### src/rtl/comm_frame_rx_if.sv
// Bundle of the UART-facing and consumer-facing signals of the command-frame receiver.
// rx_rdy/clr_rx_rdy: a byte is valid while rx_rdy is high and is consumed in the cycle clr_rx_rdy is high.
// cmd_rdy/clr_cmd_rdy and send_resp/trmt/tx_done/resp_sent form the other handshakes.
interface comm_frame_rx_if;
    logic        rx_rdy;
    logic [7:0]  rx_data;
    logic        clr_rx_rdy;
    logic [7:0]  cmd;
    logic [15:0] data;
    logic        cmd_rdy;
    logic        clr_cmd_rdy;
    logic        send_resp;
    logic [7:0]  resp;
    logic        trmt;
    logic [7:0]  tx_data;
    logic        tx_done;
    logic        resp_sent;
    logic        frm_err;

    modport slave (
        input  rx_rdy, rx_data, clr_cmd_rdy, send_resp, resp, tx_done,
        output clr_rx_rdy, cmd, data, cmd_rdy, trmt, tx_data, resp_sent, frm_err
    );

    modport master (
        output rx_rdy, rx_data, clr_cmd_rdy, send_resp, resp, tx_done,
        input  clr_rx_rdy, cmd, data, cmd_rdy, trmt, tx_data, resp_sent, frm_err
    );
endinterface

### src/rtl/comm_frame_rx.sv
// Assembles three-byte command frames from the UART receiver and sequences
// one-byte responses to the UART transmitter through a one-deep pending buffer.
module comm_frame_rx #(
    parameter int TO_CYCLES = 1_000_000
) (
    input  logic                clk,
    input  logic                rst_n,
    comm_frame_rx_if.slave      bus,
    output logic [1:0]          rx_state_o,
    output logic                tx_state_o
);

    localparam int CW = (TO_CYCLES > 2) ? $clog2(TO_CYCLES) : 1;
    localparam logic [CW-1:0] TO_LAST = CW'(TO_CYCLES - 1);

    typedef enum logic [1:0] {
        IDLE   = 2'd0,
        WAIT_H = 2'd1,
        WAIT_L = 2'd2
    } rx_state_t;

    typedef enum logic {
        TX_IDLE = 1'b0,
        TX_BUSY = 1'b1
    } tx_state_t;

    rx_state_t   rx_state_q;
    logic [7:0]  cmd_hold_q;
    logic [7:0]  hi_hold_q;
    logic [CW-1:0] cnt_q;
    logic [CW-1:0] cnt_d;
    logic [7:0]  cmd_q;
    logic [15:0] data_q;
    logic        cmd_rdy_q;
    logic        timeout;

    tx_state_t   tx_state_q;
    logic [7:0]  tx_data_q;
    logic        trmt_q;
    logic        resp_sent_q;
    logic [7:0]  pend_q;
    logic        pend_vld_q;

    // A byte arriving in the last counted cycle wins over the timeout.
    assign timeout = (rx_state_q != IDLE) && !bus.rx_rdy && (cnt_q == TO_LAST);
    assign cnt_d   = cnt_q + 1'b1;

    assign bus.clr_rx_rdy = bus.rx_rdy;
    assign bus.frm_err    = timeout;
    assign bus.cmd        = cmd_q;
    assign bus.data       = data_q;
    assign bus.cmd_rdy    = cmd_rdy_q;
    assign bus.trmt       = trmt_q;
    assign bus.tx_data    = tx_data_q;
    assign bus.resp_sent  = resp_sent_q;
    assign rx_state_o     = rx_state_q;
    assign tx_state_o     = tx_state_q;

    always_ff @(posedge clk or negedge rst_n) begin
        if (!rst_n) begin
            rx_state_q <= IDLE;
            cmd_hold_q <= '0;
            hi_hold_q  <= '0;
            cnt_q      <= '0;
            cmd_q      <= '0;
            data_q     <= '0;
            cmd_rdy_q  <= 1'b0;
        end else begin
            if (bus.clr_cmd_rdy) begin
                cmd_rdy_q <= 1'b0;
            end
            case (rx_state_q)
                IDLE: begin
                    cnt_q <= '0;
                    if (bus.rx_rdy) begin
                        cmd_hold_q <= bus.rx_data;
                        rx_state_q <= WAIT_H;
                    end
                end
                WAIT_H: begin
                    if (bus.rx_rdy) begin
                        hi_hold_q  <= bus.rx_data;
                        cnt_q      <= '0;
                        rx_state_q <= WAIT_L;
                    end else if (timeout) begin
                        cmd_hold_q <= '0;
                        hi_hold_q  <= '0;
                        cnt_q      <= '0;
                        rx_state_q <= IDLE;
                    end else begin
                        cnt_q <= cnt_d;
                    end
                end
                WAIT_L: begin
                    if (bus.rx_rdy) begin
                        // Completion overrides a coincident clr_cmd_rdy above.
                        cmd_q      <= cmd_hold_q;
                        data_q     <= {hi_hold_q, bus.rx_data};
                        cmd_rdy_q  <= 1'b1;
                        cnt_q      <= '0;
                        rx_state_q <= IDLE;
                    end else if (timeout) begin
                        cmd_hold_q <= '0;
                        hi_hold_q  <= '0;
                        cnt_q      <= '0;
                        rx_state_q <= IDLE;
                    end else begin
                        cnt_q <= cnt_d;
                    end
                end
                default: begin
                    cnt_q      <= '0;
                    rx_state_q <= IDLE;
                end
            endcase
        end
    end

    always_ff @(posedge clk or negedge rst_n) begin
        if (!rst_n) begin
            tx_state_q  <= TX_IDLE;
            tx_data_q   <= '0;
            trmt_q      <= 1'b0;
            resp_sent_q <= 1'b0;
            pend_q      <= '0;
            pend_vld_q  <= 1'b0;
        end else begin
            trmt_q      <= 1'b0;
            resp_sent_q <= 1'b0;
            case (tx_state_q)
                TX_IDLE: begin
                    if (bus.send_resp) begin
                        tx_data_q  <= bus.resp;
                        trmt_q     <= 1'b1;
                        tx_state_q <= TX_BUSY;
                    end
                end
                TX_BUSY: begin
                    if (bus.tx_done) begin
                        resp_sent_q <= 1'b1;
                        if (pend_vld_q) begin
                            tx_data_q <= pend_q;
                            trmt_q    <= 1'b1;
                            if (bus.send_resp) begin
                                pend_q <= bus.resp;
                            end else begin
                                pend_vld_q <= 1'b0;
                            end
                        end else if (bus.send_resp) begin
                            // Request racing tx_done with an empty buffer goes straight out.
                            tx_data_q <= bus.resp;
                            trmt_q    <= 1'b1;
                        end else begin
                            tx_state_q <= TX_IDLE;
                        end
                    end else if (bus.send_resp) begin
                        pend_q     <= bus.resp;
                        pend_vld_q <= 1'b1;
                    end
                end
                default: tx_state_q <= TX_IDLE;
            endcase
        end
    end

endmodule

### src/flat_wrapper.sv
// flat-port wrapper written by rule: the top's interface ports become plain ports
module comm_frame_rx_flat 
#(
    parameter int TO_CYCLES = 1_000_000
)
  (clk, rst_n, rx_state_o, tx_state_o, bus_rx_rdy, bus_rx_data, bus_clr_cmd_rdy, bus_send_resp, bus_resp, bus_tx_done, bus_clr_rx_rdy, bus_cmd, bus_data, bus_cmd_rdy, bus_trmt, bus_tx_data, bus_resp_sent, bus_frm_err);
  comm_frame_rx_if bus_i ();
  input  logic clk;
  input  logic rst_n;
  output logic [1:0] rx_state_o;
  output logic tx_state_o;
  input wire logic [$bits(bus_i.rx_rdy)-1:0] bus_rx_rdy;
  input wire logic [$bits(bus_i.rx_data)-1:0] bus_rx_data;
  input wire logic [$bits(bus_i.clr_cmd_rdy)-1:0] bus_clr_cmd_rdy;
  input wire logic [$bits(bus_i.send_resp)-1:0] bus_send_resp;
  input wire logic [$bits(bus_i.resp)-1:0] bus_resp;
  input wire logic [$bits(bus_i.tx_done)-1:0] bus_tx_done;
  output wire logic [$bits(bus_i.clr_rx_rdy)-1:0] bus_clr_rx_rdy;
  output wire logic [$bits(bus_i.cmd)-1:0] bus_cmd;
  output wire logic [$bits(bus_i.data)-1:0] bus_data;
  output wire logic [$bits(bus_i.cmd_rdy)-1:0] bus_cmd_rdy;
  output wire logic [$bits(bus_i.trmt)-1:0] bus_trmt;
  output wire logic [$bits(bus_i.tx_data)-1:0] bus_tx_data;
  output wire logic [$bits(bus_i.resp_sent)-1:0] bus_resp_sent;
  output wire logic [$bits(bus_i.frm_err)-1:0] bus_frm_err;
  assign bus_i.rx_rdy = bus_rx_rdy;
  assign bus_i.rx_data = bus_rx_data;
  assign bus_i.clr_cmd_rdy = bus_clr_cmd_rdy;
  assign bus_i.send_resp = bus_send_resp;
  assign bus_i.resp = bus_resp;
  assign bus_i.tx_done = bus_tx_done;
  assign bus_clr_rx_rdy = bus_i.clr_rx_rdy;
  assign bus_cmd = bus_i.cmd;
  assign bus_data = bus_i.data;
  assign bus_cmd_rdy = bus_i.cmd_rdy;
  assign bus_trmt = bus_i.trmt;
  assign bus_tx_data = bus_i.tx_data;
  assign bus_resp_sent = bus_i.resp_sent;
  assign bus_frm_err = bus_i.frm_err;
  comm_frame_rx #(.TO_CYCLES(TO_CYCLES)) u_core (.clk(clk), .rst_n(rst_n), .bus(bus_i), .rx_state_o(rx_state_o), .tx_state_o(tx_state_o));
endmodule
### config.mk
export PLATFORM = asap7
export DESIGN_NAME = comm_frame_rx_flat
export DESIGN_NICKNAME = d
export VERILOG_FILES = /design/src/rtl/comm_frame_rx_if.sv /design/src/rtl/comm_frame_rx.sv /design/src/flat_wrapper.sv
export SDC_FILE = /design/constraint.sdc
export NUM_CORES = 1
export LEC_CHECK = 0
export BUFFER_PORTS_ARGS = -buffer_cell BUFx2_ASAP7_75t_R
export CELL_PAD_IN_SITES_DETAIL_PLACEMENT = 0
export CELL_PAD_IN_SITES_GLOBAL_PLACEMENT = 1
export CORE_MARGIN = 2
export CORE_UTILIZATION = 50
export CORNER = BC
export DETAILED_ROUTE_END_ITERATION = 6
export GPL_TIMING_DRIVEN = 0
export PLACE_DENSITY_LB_ADDON = 0.1
export SLEW_MARGIN = 20
export SYNTH_ARGS = -nofsm -noshare
export SYNTH_HDL_FRONTEND = slang
export SYNTH_SLANG_ARGS = --single-unit
### constraint.sdc
# times in ps, capacitances in fF
create_clock -name clk -period 577 [get_ports clk]
set_input_delay 115.4 -clock clk [delete_from_list [all_inputs] [get_ports clk]]
set_output_delay 115.4 -clock clk [all_outputs]
set_load 5 [all_outputs]
==> flow_summary_export.csv, run 1 <==
group,metric,value,unit
run_status,run_status,"finished clean",
timing,worstMarginPinSlew,80.3,ps
detailed_routing,wl_per_cell,1.78,µm
detailed_routing,wl_m3,518,µm
placed_design,post-dp-hpwl,868,µm
yosys,seq_area_frac_synth,53.6,%
cells_and_area,multiInputGateArea,22.7,µm²
timing,max_clock_freq,2410,MHz
global_route,grt_pass1_wl,1900,µm
min_path,hold_depth,1,
worst_setup_path,rr_worst_depth,5,
detailed_routing,routed_wl,1140,µm
yosys,syn_inst,403,
worst_setup_path,cp.depth,7,
global_route,grt_overflow,0,
detailed_routing,antenna_left,0,
worst_setup_path,start_kind,"flop",
die,floorplan.die.width,14.8,µm
clocking,clock-sinks,83,
run,drv_cap,0,
worst_setup_path,critPathArrivalTime,299,ps
timing,finalSetupViolations,0,
worst_setup_path,cp_num_buf_inv,3,
die,coreArea,113,µm²
detailed_routing,viasPerCell,6.29,
clocking,clock-root-buffer,"BUFx4",
timing,grt_setup_unrepaired,"no",
clocking,clock_path_buffers,2,
timing,finalHoldViolations,0,
power_and_ir_drop,p_int,0.000522,W
yosys,synthTopCellsByArea,"DFFASRHQNx1, OA21x2, INVx1, NOR2x1, OR3x1",
cells_and_area,antenna_cells,0,
timing,maxSlewViolCount,0,
cells_and_area,syn_to_final_growth,22.0,%
placed_design,place.gp.congestion,0.547,
timing,setup-tns-final,0,ps
global_route,grt_usage,6.44,%
detailed_routing,drt_pass1_iterations,2,
detailed_routing,drc,0,
worst_setup_path,slowest_stage,"DFFASRHQNx1",
min_path,hp-class,"reg -> reg",
die,dieArea,220,µm²
power_and_ir_drop,power_frac_clock,16.1,%
timing,relSlewSlack,74.9,%
yosys,ys_types,24,
yosys,synth_warnings,1,
clocking,postCtsSetupBuffers,0,
power_and_ir_drop,sw_frac_of_total,39.2,%
clocking,insertion_delay,48,ps
worst_setup_path,path_max_fanout,10,
die,placementRows,39,
cells_and_area,drive_gt1_share,31.7,%
placed_design,portBuffers,61,
worst_setup_path,crit_family,"simple AND/OR/NAND/NOR gates",
yosys,netlist_area,58.7,µm²
power_and_ir_drop,power_density,12000,mW/mm²
power_and_ir_drop,ir_drop,4.41,mV
global_route,grt_pass1_vias,3851,
yosys,ys_ff_latch,83,
worst_setup_path,critPathCaptureType,"output pin",
clocking,cts_hold_buf,0,
timing,period_minus_slack,415,ps
power_and_ir_drop,p_seq_share,38.6,%
timing,skew,3.11,ps
worst_setup_path,required,462,ps
die,initial_core_util,51.9,%
timing,post-route-period-util,71.9,%
worst_setup_path,crit_type,"reg -> out",
die,fp.dieH,14.8,µm
power_and_ir_drop,share_comb_of_total_power,45.3,%
cells_and_area,seq_area,31.5,µm²
clocking,htreeDepth,3,
placed_design,placed_cells,627,
cells_and_area,nets,582,
detailed_routing,via_count,4042,
detailed_routing,m2_length,465,µm
worst_setup_path,cpPeakStageDelay,56,ps
cells_and_area,nFillCells,655,
global_route,grt_max_degree,26,
clocking,cts_tree,"done",
yosys,synth_top_area_share,53.6,%
clocking,cts-buffers-inserted,9,
yosys,synth_area_leader_cell,"DFFASRHQNx1",
clocking,cts.clk_slew.worst_paths,20,ps
worst_setup_path,cp_cell_sequence,"OR5x2 -> OR2x2 -> OR4x1 -> BUFx2 -> OR4x1 -> INVx1 -> BUFx2",
die,io_pins,62,
power_and_ir_drop,switchingPower,0.000337,W
detailed_routing,drtIter0Drc,70,
detailed_routing,m4_length,103,µm
power_and_ir_drop,p_leak,32.0,nW
yosys,avgSynthCellArea,0.146,µm²
clocking,cts_resized,0,
cells_and_area,instances_no_fill,643,
worst_setup_path,reg2reg_slack,320,ps
[path summary, 6_finish.rpt]
check	to	startpoint
max in group asynchronous	u_core.hi_hold_q[2]$_DFFE_PN0P_	rst_n
min in group asynchronous	u_core.pend_q[1]$_DFFE_PN0P_	rst_n
worst max register to register	u_core.cmd_hold_q[2]$_DFFE_PN0P_	u_core.cnt_q[0]$_DFF_PN0_
worst min register to register	u_core.bus.cmd_rdy$_DFF_PN0_	u_core.bus.cmd_rdy$_DFF_PN0_
worst min-delay path	u_core.bus.cmd_rdy$_DFF_PN0_	u_core.bus.cmd_rdy$_DFF_PN0_
worst max-delay path	bus_frm_err	u_core.cnt_q[0]$_DFF_PN0_
[metal layers]
layer	up-vias	global-route usage [%]	part of all wire (%)
M7	-	0	0
M6	0	0	0
M5	0	2.37	4.7
M4	40	2.17	9.0
M3	225	11.7	45
M2	2227	15.5	41
M1	1550	-	-
[cell usage after synthesis, drive strengths merged]
master / n
NOR2: 26
OA21: 35
OR4: 9
AO22: 8
BUF: 21
TIEHI: 1
AND2: 20
OAI21: 7
XOR2: 4
NAND2: 17
OAI22: 1
DFFASRHQN: 83
AO21: 18
AOI21: 10
OR5: 3
OR2: 8
AND3: 23
AND4: 8
OA211: 8
INV: 66
XNOR2: 2
OR3: 25
[per-stage QoR]
stage | utilization (%) | worst slack, ps | total power (W) | area [µm²] | hold slack [ps]
floorplan | - | 239 | 0.000641 | 62.3 | 37.4
global placement | 61.0 | 217 | 0.000725 | 69.0 | 38.5
detailed placement | 61.8 | 217 | 0.000730 | 69.9 | 39.4
CTS | 63.3 | 162 | 0.000866 | 71.6 | 39.5
global route | 63.3 | 154 | 0.000892 | 71.6 | 40.9
finish | 63.3 | 162 | 0.000859 | 71.6 | 39.2
[flip-flops by register name, indices dropped and copies added, names as in the netlist, 2 cells and up]
register            flops
u_core.cnt_q           20
u_core.bus.data        16
u_core.bus.cmd          8
u_core.bus.tx_data      8
u_core.cmd_hold_q       8
u_core.hi_hold_q        8
u_core.pend_q           8
u_core.rx_state_o       2
[logic make-up (layout without fill, tap and decap cells)]
kind of cell	count (synthesis)	in the layout	synth area share [%]
buffers and inverters	87	167	7.58
AO/OA/AOI/OAI	87	87	15.8
flip-flops	83	83	53.6
other	1	83	0.0745
AND/OR/NAND/NOR	139	139	21.3
XOR/XNOR	6	6	1.64
[power groups by stage]
stage	Sequential [W]	Combinational [W]	Clock, W
2_1_floorplan	0.000334	0.000308	0
5_1_grt	0.000336	0.000410	0.000147
6_report	0.000331	0.000389	0.000138
3_3_place_gp	0.000338	0.000387	0
4_1_cts	0.000332	0.000394	0.000140
3_5_place_dp	0.000338	0.000392	0
[area by class of cell]
| type | count | share of cell area (%) |
|---|---|---|
| Buffer | 21 | 2.18 |
| Clock buffer | 11 | 1.77 |
| Clock inverter | 5 | 0.611 |
| Inverter | 66 | 4.03 |
| Multi-Input combinational cell | 232 | 31.7 |
| Sequential cell | 83 | 43.9 |
| Tap cell | 78 | 3.18 |
| Tie cell | 83 | 5.07 |
| Timing Repair Buffer | 64 | 7.47 |
[cell usage in the layout (no fill, tap or decap), drive strengths merged]
cell type | Yosys | layout
INV | 66 | 71
AOI21 | 10 | 10
XOR2 | 4 | 4
AO21 | 18 | 18
AND3 | 23 | 23
NOR2 | 26 | 26
OA211 | 8 | 8
DFFASRHQN | 83 | 83
AO22 | 8 | 8
XNOR2 | 2 | 2
OR5 | 3 | 3
NAND2 | 17 | 17
OAI22 | 1 | 1
TIEHI | 1 | 83
AND2 | 20 | 20
BUF | 21 | 96
OR3 | 25 | 25
AND4 | 8 | 8
OAI21 | 7 | 7
OR4 | 9 | 9
OA21 | 35 | 35
OR2 | 8 | 8
No activity file was read; power rests on OpenSTA's default activity.
==> run 2: changes to the inputs <==
--- a/config.mk
+++ b/config.mk
@@ -5,11 +5,12 @@
 export SDC_FILE = /design/constraint.sdc
 export NUM_CORES = 1
 export LEC_CHECK = 0
+export ABC_AREA = 1
 export BUFFER_PORTS_ARGS = -buffer_cell BUFx2_ASAP7_75t_R
 export CELL_PAD_IN_SITES_DETAIL_PLACEMENT = 0
 export CELL_PAD_IN_SITES_GLOBAL_PLACEMENT = 1
 export CORE_MARGIN = 2
-export CORE_UTILIZATION = 50
+export CORE_UTILIZATION = 42
 export CORNER = BC
 export DETAILED_ROUTE_END_ITERATION = 6
 export GPL_TIMING_DRIVEN = 0
==> constraint.sdc (replaced) <==
# times in ps, capacitances in fF
create_clock -name clk -period 340 [get_ports clk]
set_input_delay 68 -clock clk [delete_from_list [all_inputs] [get_ports clk]]
set_output_delay 68 -clock clk [all_outputs]
set_load 5 [all_outputs]
==> run 2 against run 1 <==
Compared with the run above:
- global-route usage fell by 0.61 points
- register-to-register slack got worse by 210 ps
- routed wire length rose by 0.79%
- via count fell by 4.2%
- design area rose by 2.3%
- clock-buffer cell count rose by 3
- core utilization fell by 10 points
- final cell count rose by 1.4%
- area after synthesis rose by 2.0%
- setup slack got worse by 95 ps
- synthesized cell count rose by 0.50%
- sequential power rose by 63%
==> flow_summary_export.csv, run 2 <==
group,metric,value,unit
yosys,ys_types,26,
placed_design,postPlaceCellArea,71.3,µm²
placed_design,portBuffers,60,
placed_design,place.gp.congestion,0.539,
detailed_routing,wl_per_cell,1.77,µm
yosys,ys_ff_latch,83,
yosys,synthTopCellsByArea,"DFFASRHQNx1, NOR2x1, AO21x1, NAND2x1, INVx1",
yosys,synthSimpleGateAreaFrac,22.4,%
cells_and_area,largest_reg_flops,20,
die,fp.dieH,15.9,µm
worst_setup_path,crit_type,"reg -> out",
clocking,cts.clk_slew.worst_paths,19,ps
yosys,synth_xor_area_share,3.21,%
clocking,cts-buffers-inserted,9,
timing,finalHoldViolations,0,
die,io_pins,62,
yosys,netlist_area,59.9,µm²
timing,skew,3.01,ps
timing,relSlewSlack,77.7,%
power_and_ir_drop,ir_drop,6.64,mV
power_and_ir_drop,p_leak,31.2,nW
die,floorplan.die.width,15.9,µm
detailed_routing,drtIter0Drc,75,
yosys,ys.flop_type,"DFFASRHQNx1",
die,coreArea,138,µm²
clocking,postCtsSetupBuffers,0,
detailed_routing,drt_pass1_iterations,4,
placed_design,post-dp-hpwl,887,µm
timing,post-route-period-util,80.2,%
clocking,htreeDepth,3,
timing,period_minus_slack,273,ps
clocking,cts_resized,0,
global_route,grt_max_degree,27,
worst_setup_path,critPathCaptureType,"output pin",
clocking,clock-root-buffer,"BUFx4",
clocking,clock_path_buffers,2,
min_path,hp-class,"in -> reg",
worst_setup_path,r2r-end,"u_core.cnt_q[17]$_DFF_PN0_",
timing,setup-tns-final,0,ps
cells_and_area,fin_area,73.2,µm²
worst_setup_path,required,272,ps
timing,finalSetupViolations,0,
yosys,synthAdderAreaFrac,0,%
yosys,synth_warnings,1,
clocking,cts_hold_buf,0,
cells_and_area,nFillCells,808,
cells_and_area,nets,583,
worst_setup_path,start_kind,"flop",
run,drv_cap,0,
cells_and_area,regMostFlops,"u_core.cnt_q",
yosys,synth_top_area_share,52.6,%
clocking,cts_tree,"done",
detailed_routing,via_count,3872,
detailed_routing,routed_wl,1150,µm
yosys,synth_comb_area_leader,"simple AND/OR/NAND/NOR gates",
timing,grt_setup_unrepaired,"no",
yosys,avgSynthCellArea,0.148,µm²
worst_setup_path,reg2reg_slack,112,ps
timing,worstMarginPinSlew,71.3,ps
cells_and_area,drive_gt1_share,23.7,%
yosys,async_reset_ff_share,100,%
worst_setup_path,cp-endpoint,"bus_frm_err",
yosys,synth_most_common_cell,"DFFASRHQNx1",
cells_and_area,syn_to_final_growth,22.3,%
timing,maxSlewViolCount,0,
global_route,grt_pass1_wl,1890,µm
cells_and_area,final_cell_mix,"DFFASRHQNx1, TIEHIx1, BUFx2",
yosys,synth_compound_area_share,14.9,%
global_route,grt_usage,5.84,%
detailed_routing,antenna_left,0,
global_route,grt_overflow,0,
clocking,insertion_delay,48,ps
worst_setup_path,rr_worst_depth,7,
yosys,seq_area_frac_synth,52.6,%
worst_setup_path,startpoint,"u_core.cnt_q[0]$_DFF_PN0_",
power_and_ir_drop,power_density,18800,mW/mm²
global_route,grt_pass1_vias,3736,
die,initial_core_util,43.4,%
cells_and_area,antenna_cells,0,
run_status,run_status,"finished clean",
worst_setup_path,critPathArrivalTime,205,ps
worst_setup_path,path_max_fanout,5,
detailed_routing,drc,0,
timing,max_clock_freq,3670,MHz
die,placementRows,43,
yosys,synth_commonest_cells,"DFFASRHQNx1, NOR2x1, INVx1, AO21x1, NAND2x1",
clocking,clock-sinks,83,
yosys,syn_inst,405,
yosys,synth_area_leader_cell,"DFFASRHQNx1",
worst_setup_path,r2r-start,"u_core.cnt_q[1]$_DFF_PN0_",
detailed_routing,viasPerCell,5.94,
die,dieArea,254,µm²
run 2: cell count changes in the layout (fill, tap and decap cells not counted), sizes merged, moves of 14 or more:
cell	before	now
OR3	25	1
OAI21	7	21
OA21	35	9
NAND2	17	36
NOR2	26	65
AO21	18	45
run 2: through the flow:
| stage | util [%] | hold slack [ps] | worst slack, ps | power [W] | instances |
|---|---|---|---|---|---|
| after global placement | 51.0 | 38.7 | 116 | 0.00113 | 633 |
| after CTS | 53.1 | 21.5 | 65.2 | 0.00139 | 652 |
| after floorplan | - | 37.4 | 127 | 0.000989 | 487 |
| after detailed placement | 51.7 | 39.5 | 116 | 0.00114 | 636 |
| after global routing | 53.1 | 19.9 | 58.7 | 0.00143 | 652 |
| final | 53.1 | 23.0 | 67.2 | 0.00138 | 652 |
run 2: layout make-up:
cell class	count	area [µm²]	area share, %
multi-input combinational	243	24.3	33.2
inverter	58	2.54	3.46
tie	83	3.63	4.96
sequential	83	31.5	43.0
clock inverter	2	0.175	0.239
timing repair buffer	63	5.34	7.29
clock buffer	14	1.75	2.39
buffer	20	1.55	2.11
tap	86	2.51	3.42
run 2: cells by family after synthesis:
| logic type | Yosys count |
|---|---|
| and+or+nand+nor | 142 |
| AOI/OAI and AO/OA | 89 |
| DFF | 83 |
| buffers and inverters | 78 |
| xor gates and xnor gates | 12 |
| other | 1 |
run 2: how the worst min path moves through the flow:
| stage | slack, ps | depth (start not counted) | end | start |
|---|---|---|---|---|
| 2_1_floorplan | 37 | 1 | u_core.bus.cmd_rdy$_DFF_PN0_ | u_core.bus.cmd_rdy$_DFF_PN0_ |
| 3_3_place_gp | 39 | 1 | u_core.bus.cmd_rdy$_DFF_PN0_ | u_core.bus.cmd_rdy$_DFF_PN0_ |
| 3_5_place_dp | 39 | 1 | u_core.hi_hold_q[7]$_DFFE_PN0P_ | u_core.hi_hold_q[7]$_DFFE_PN0P_ |
| 4_1_cts | 22 | 2 | u_core.bus.cmd_rdy$_DFF_PN0_ | bus_clr_cmd_rdy |
| 5_1_grt | 20 | 2 | u_core.bus.cmd_rdy$_DFF_PN0_ | bus_clr_cmd_rdy |
| 6_report | 23 | 2 | u_core.bus.cmd_rdy$_DFF_PN0_ | bus_clr_cmd_rdy |
run 2: critical path, cell delays in order, from the launching register on:
cell,delay (ps)
DFFASRHQNx1,57
NOR2x2,21
NAND2x2,14
INVx1,12
AND5x1,30
BUFx2,21
run 2: power by group:
group,internal [W],switching [W]
clock network,0.000130,0.000128
registers,0.000470,0.0000686
logic,0.000216,0.000365
run 2: metal layers:
layer | track usage, % | vias to the layer above | share of wire (%) | wire length [µm]
M6 | 0 | 0 | 0 | 0
M1 | - | 1500 | - | -
M4 | 1.65 | 42 | 7.6 | 87
M5 | 2.24 | 0 | 4.2 | 48
M2 | 13.2 | 2134 | 40 | 460
M7 | 0 | - | 0 | 0
M3 | 11.5 | 196 | 48 | 555
==> run 3: changes to the inputs <==
--- a/config.mk
+++ b/config.mk
@@ -10,7 +10,7 @@
 export CELL_PAD_IN_SITES_DETAIL_PLACEMENT = 0
 export CELL_PAD_IN_SITES_GLOBAL_PLACEMENT = 1
 export CORE_MARGIN = 2
-export CORE_UTILIZATION = 42
+export CORE_UTILIZATION = 47
 export CORNER = BC
 export DETAILED_ROUTE_END_ITERATION = 6
 export GPL_TIMING_DRIVEN = 0
==> constraint.sdc (replaced) <==
# times in ps, capacitances in fF
create_clock -name clk -period 280 [get_ports clk]
set_input_delay 56 -clock clk [delete_from_list [all_inputs] [get_ports clk]]
set_output_delay 56 -clock clk [all_outputs]
set_load 5 [all_outputs]
==> run 3 against run 2 <==
Compared with the run above:
- clock skew shrank 0.35 ps
- highest routed layer unchanged
- power grew 17%
- critical endpoint unchanged
- die area down 8.0%
- critical path type unchanged
- largest cell class unchanged
==> flow_summary_export.csv, run 3 (synthesized netlist as in run 2, its figures left out) <==
group,metric,value,unit
worst_setup_path,reg2reg_slack,53,ps
cells_and_area,fin_util,58.4,%
worst_setup_path,critPathCaptureType,"output pin",
clocking,clock-root-buffer,"BUFx4",
clocking,cts_tree,"done",
power_and_ir_drop,power_density,22200,mW/mm²
clocking,postCtsSetupBuffers,0,
timing,post-route-period-util,93.0,%
placed_design,place.gp.congestion,0.520,
timing,worstMarginPinSlew,75.8,ps
detailed_routing,viasPerCell,6.02,
die,initial_core_util,48.1,%
cells_and_area,drive_gt1_share,23.4,%
die,dieArea,234,µm²
die,io_pins,62,
global_route,grt_max_degree,24,
placed_design,postPlaceCellArea,71.2,µm²
run_status,run_status,"finished clean",
placed_design,post-dp-hpwl,866,µm
timing,setup_ws,19.5,ps
min_path,hp-class,"in -> reg",
global_route,grt_pass1_vias,3823,
timing,finalSetupViolations,0,
timing,finalHoldViolations,0,
clocking,insertion_delay,47,ps
worst_setup_path,start_kind,"flop",
clocking,cts-buffers-inserted,9,
power_and_ir_drop,power,0.00161,W
timing,max_clock_freq,3840,MHz
timing,relSlewSlack,76.3,%
timing,maxSlewViolCount,0,
detailed_routing,antenna_left,0,
cells_and_area,nFillCells,704,
die,floorplan.die.width,15.3,µm
power_and_ir_drop,p_leak,30.7,nW
run,drv_cap,0,
die,fp.dieH,15.3,µm
global_route,grt_pass1_wl,1830,µm
power_and_ir_drop,ir_drop,15.2,mV
cells_and_area,fin_area,72.6,µm²
detailed_routing,drtIter0Drc,83,
cells_and_area,final_cell_mix,"DFFASRHQNx1, TIEHIx1, BUFx2",
detailed_routing,drc,0,
worst_setup_path,crit_type,"reg -> out",
die,placementRows,41,
clocking,htreeDepth,3,
global_route,grt_overflow,0,
placed_design,portBuffers,60,
clocking,cts_hold_buf,0,
cells_and_area,syn_to_final_growth,21.2,%
detailed_routing,routed_wl,1120,µm
detailed_routing,drt_pass1_iterations,3,
cells_and_area,regMostFlops,"u_core.cnt_q",
die,coreArea,124,µm²
detailed_routing,wl_per_cell,1.74,µm
worst_setup_path,critPathArrivalTime,205,ps
timing,period_minus_slack,261,ps
placed_design,pre_cts_ws,58.7,ps
clocking,clock-sinks,83,
clocking,clock_path_buffers,2,
global_route,grt_usage,6.10,%
clocking,cts_resized,0,
timing,grt_setup_unrepaired,"no",
timing,skew,2.66,ps
detailed_routing,via_count,3892,
clocking,cts.clk_slew.worst_paths,18,ps
worst_setup_path,path_max_fanout,5,
timing,setup-tns-final,0,ps
cells_and_area,antenna_cells,0,
cells_and_area,nets,583,
worst_setup_path,required,224,ps
cells_and_area,largest_reg_flops,20,
[run 3: cell types whose count changed in the layout (fill, tap and decap cells not counted), sizes merged]
cell	previous run	this run
BUF	97	95
[run 3: through the flow]
stage	cells	hold WS (ps)
finish	646	12.1
global route	646	9.52
CTS	646	10.3
detailed placement	632	39.2
global placement	629	38.6
floorplan	487	37.4
[run 3: final cells by class]
type                            instances  area [µm²]  share of cell area [%]
Inverter                               58        2.54                    3.50
Buffer                                 20        1.55                    2.13
Sequential cell                        83        31.5                    43.4
Tap cell                               82        2.39                    3.29
Multi-Input combinational cell        243        24.3                    33.4
Timing Repair Buffer                   63        5.34                    7.35
Clock buffer                           12        1.24                    1.71
Clock inverter                          2       0.160                   0.221
Tie cell                               83        3.63                    5.00
[run 3: worst paths after layout]
path | start | to | cells after the start
hold reg to reg | u_core.bus.cmd_rdy$_DFF_PN0_ | u_core.bus.cmd_rdy$_DFF_PN0_ | 1
hold / removal | bus_clr_cmd_rdy | u_core.bus.cmd_rdy$_DFF_PN0_ | 2
setup / recovery | u_core.cnt_q[0]$_DFF_PN0_ | bus_frm_err | 5
max in group asynchronous | rst_n | u_core.cnt_q[17]$_DFF_PN0_ | 4
min in group asynchronous | rst_n | u_core.bus.data[11]$_DFFE_PN0P_ | 1
setup reg to reg | u_core.cnt_q[0]$_DFF_PN0_ | u_core.cnt_q[17]$_DFF_PN0_ | 7
[run 3: critical path: stages (launching register included)]
cell         delay (ps)
DFFASRHQNx1          57
NOR2x2               22
NAND2x2              14
INVx1                13
AND5x1               29
BUFx2                21
[run 3: power breakdown]
part	total, W	switching, W	internal [W]
logic	0.000704	0.000442	0.000262
registers	0.000655	0.0000840	0.000571
clock network	0.000254	0.000148	0.000106
[run 3: per-layer routing]
layer	vias up	track usage (%)	routed length, µm
M1	1498	-	-
M4	54	1.62	67
M3	143	12.7	566
M5	0	2.38	49
M7	-	0	0
M6	0	0	0
M2	2197	13.1	439
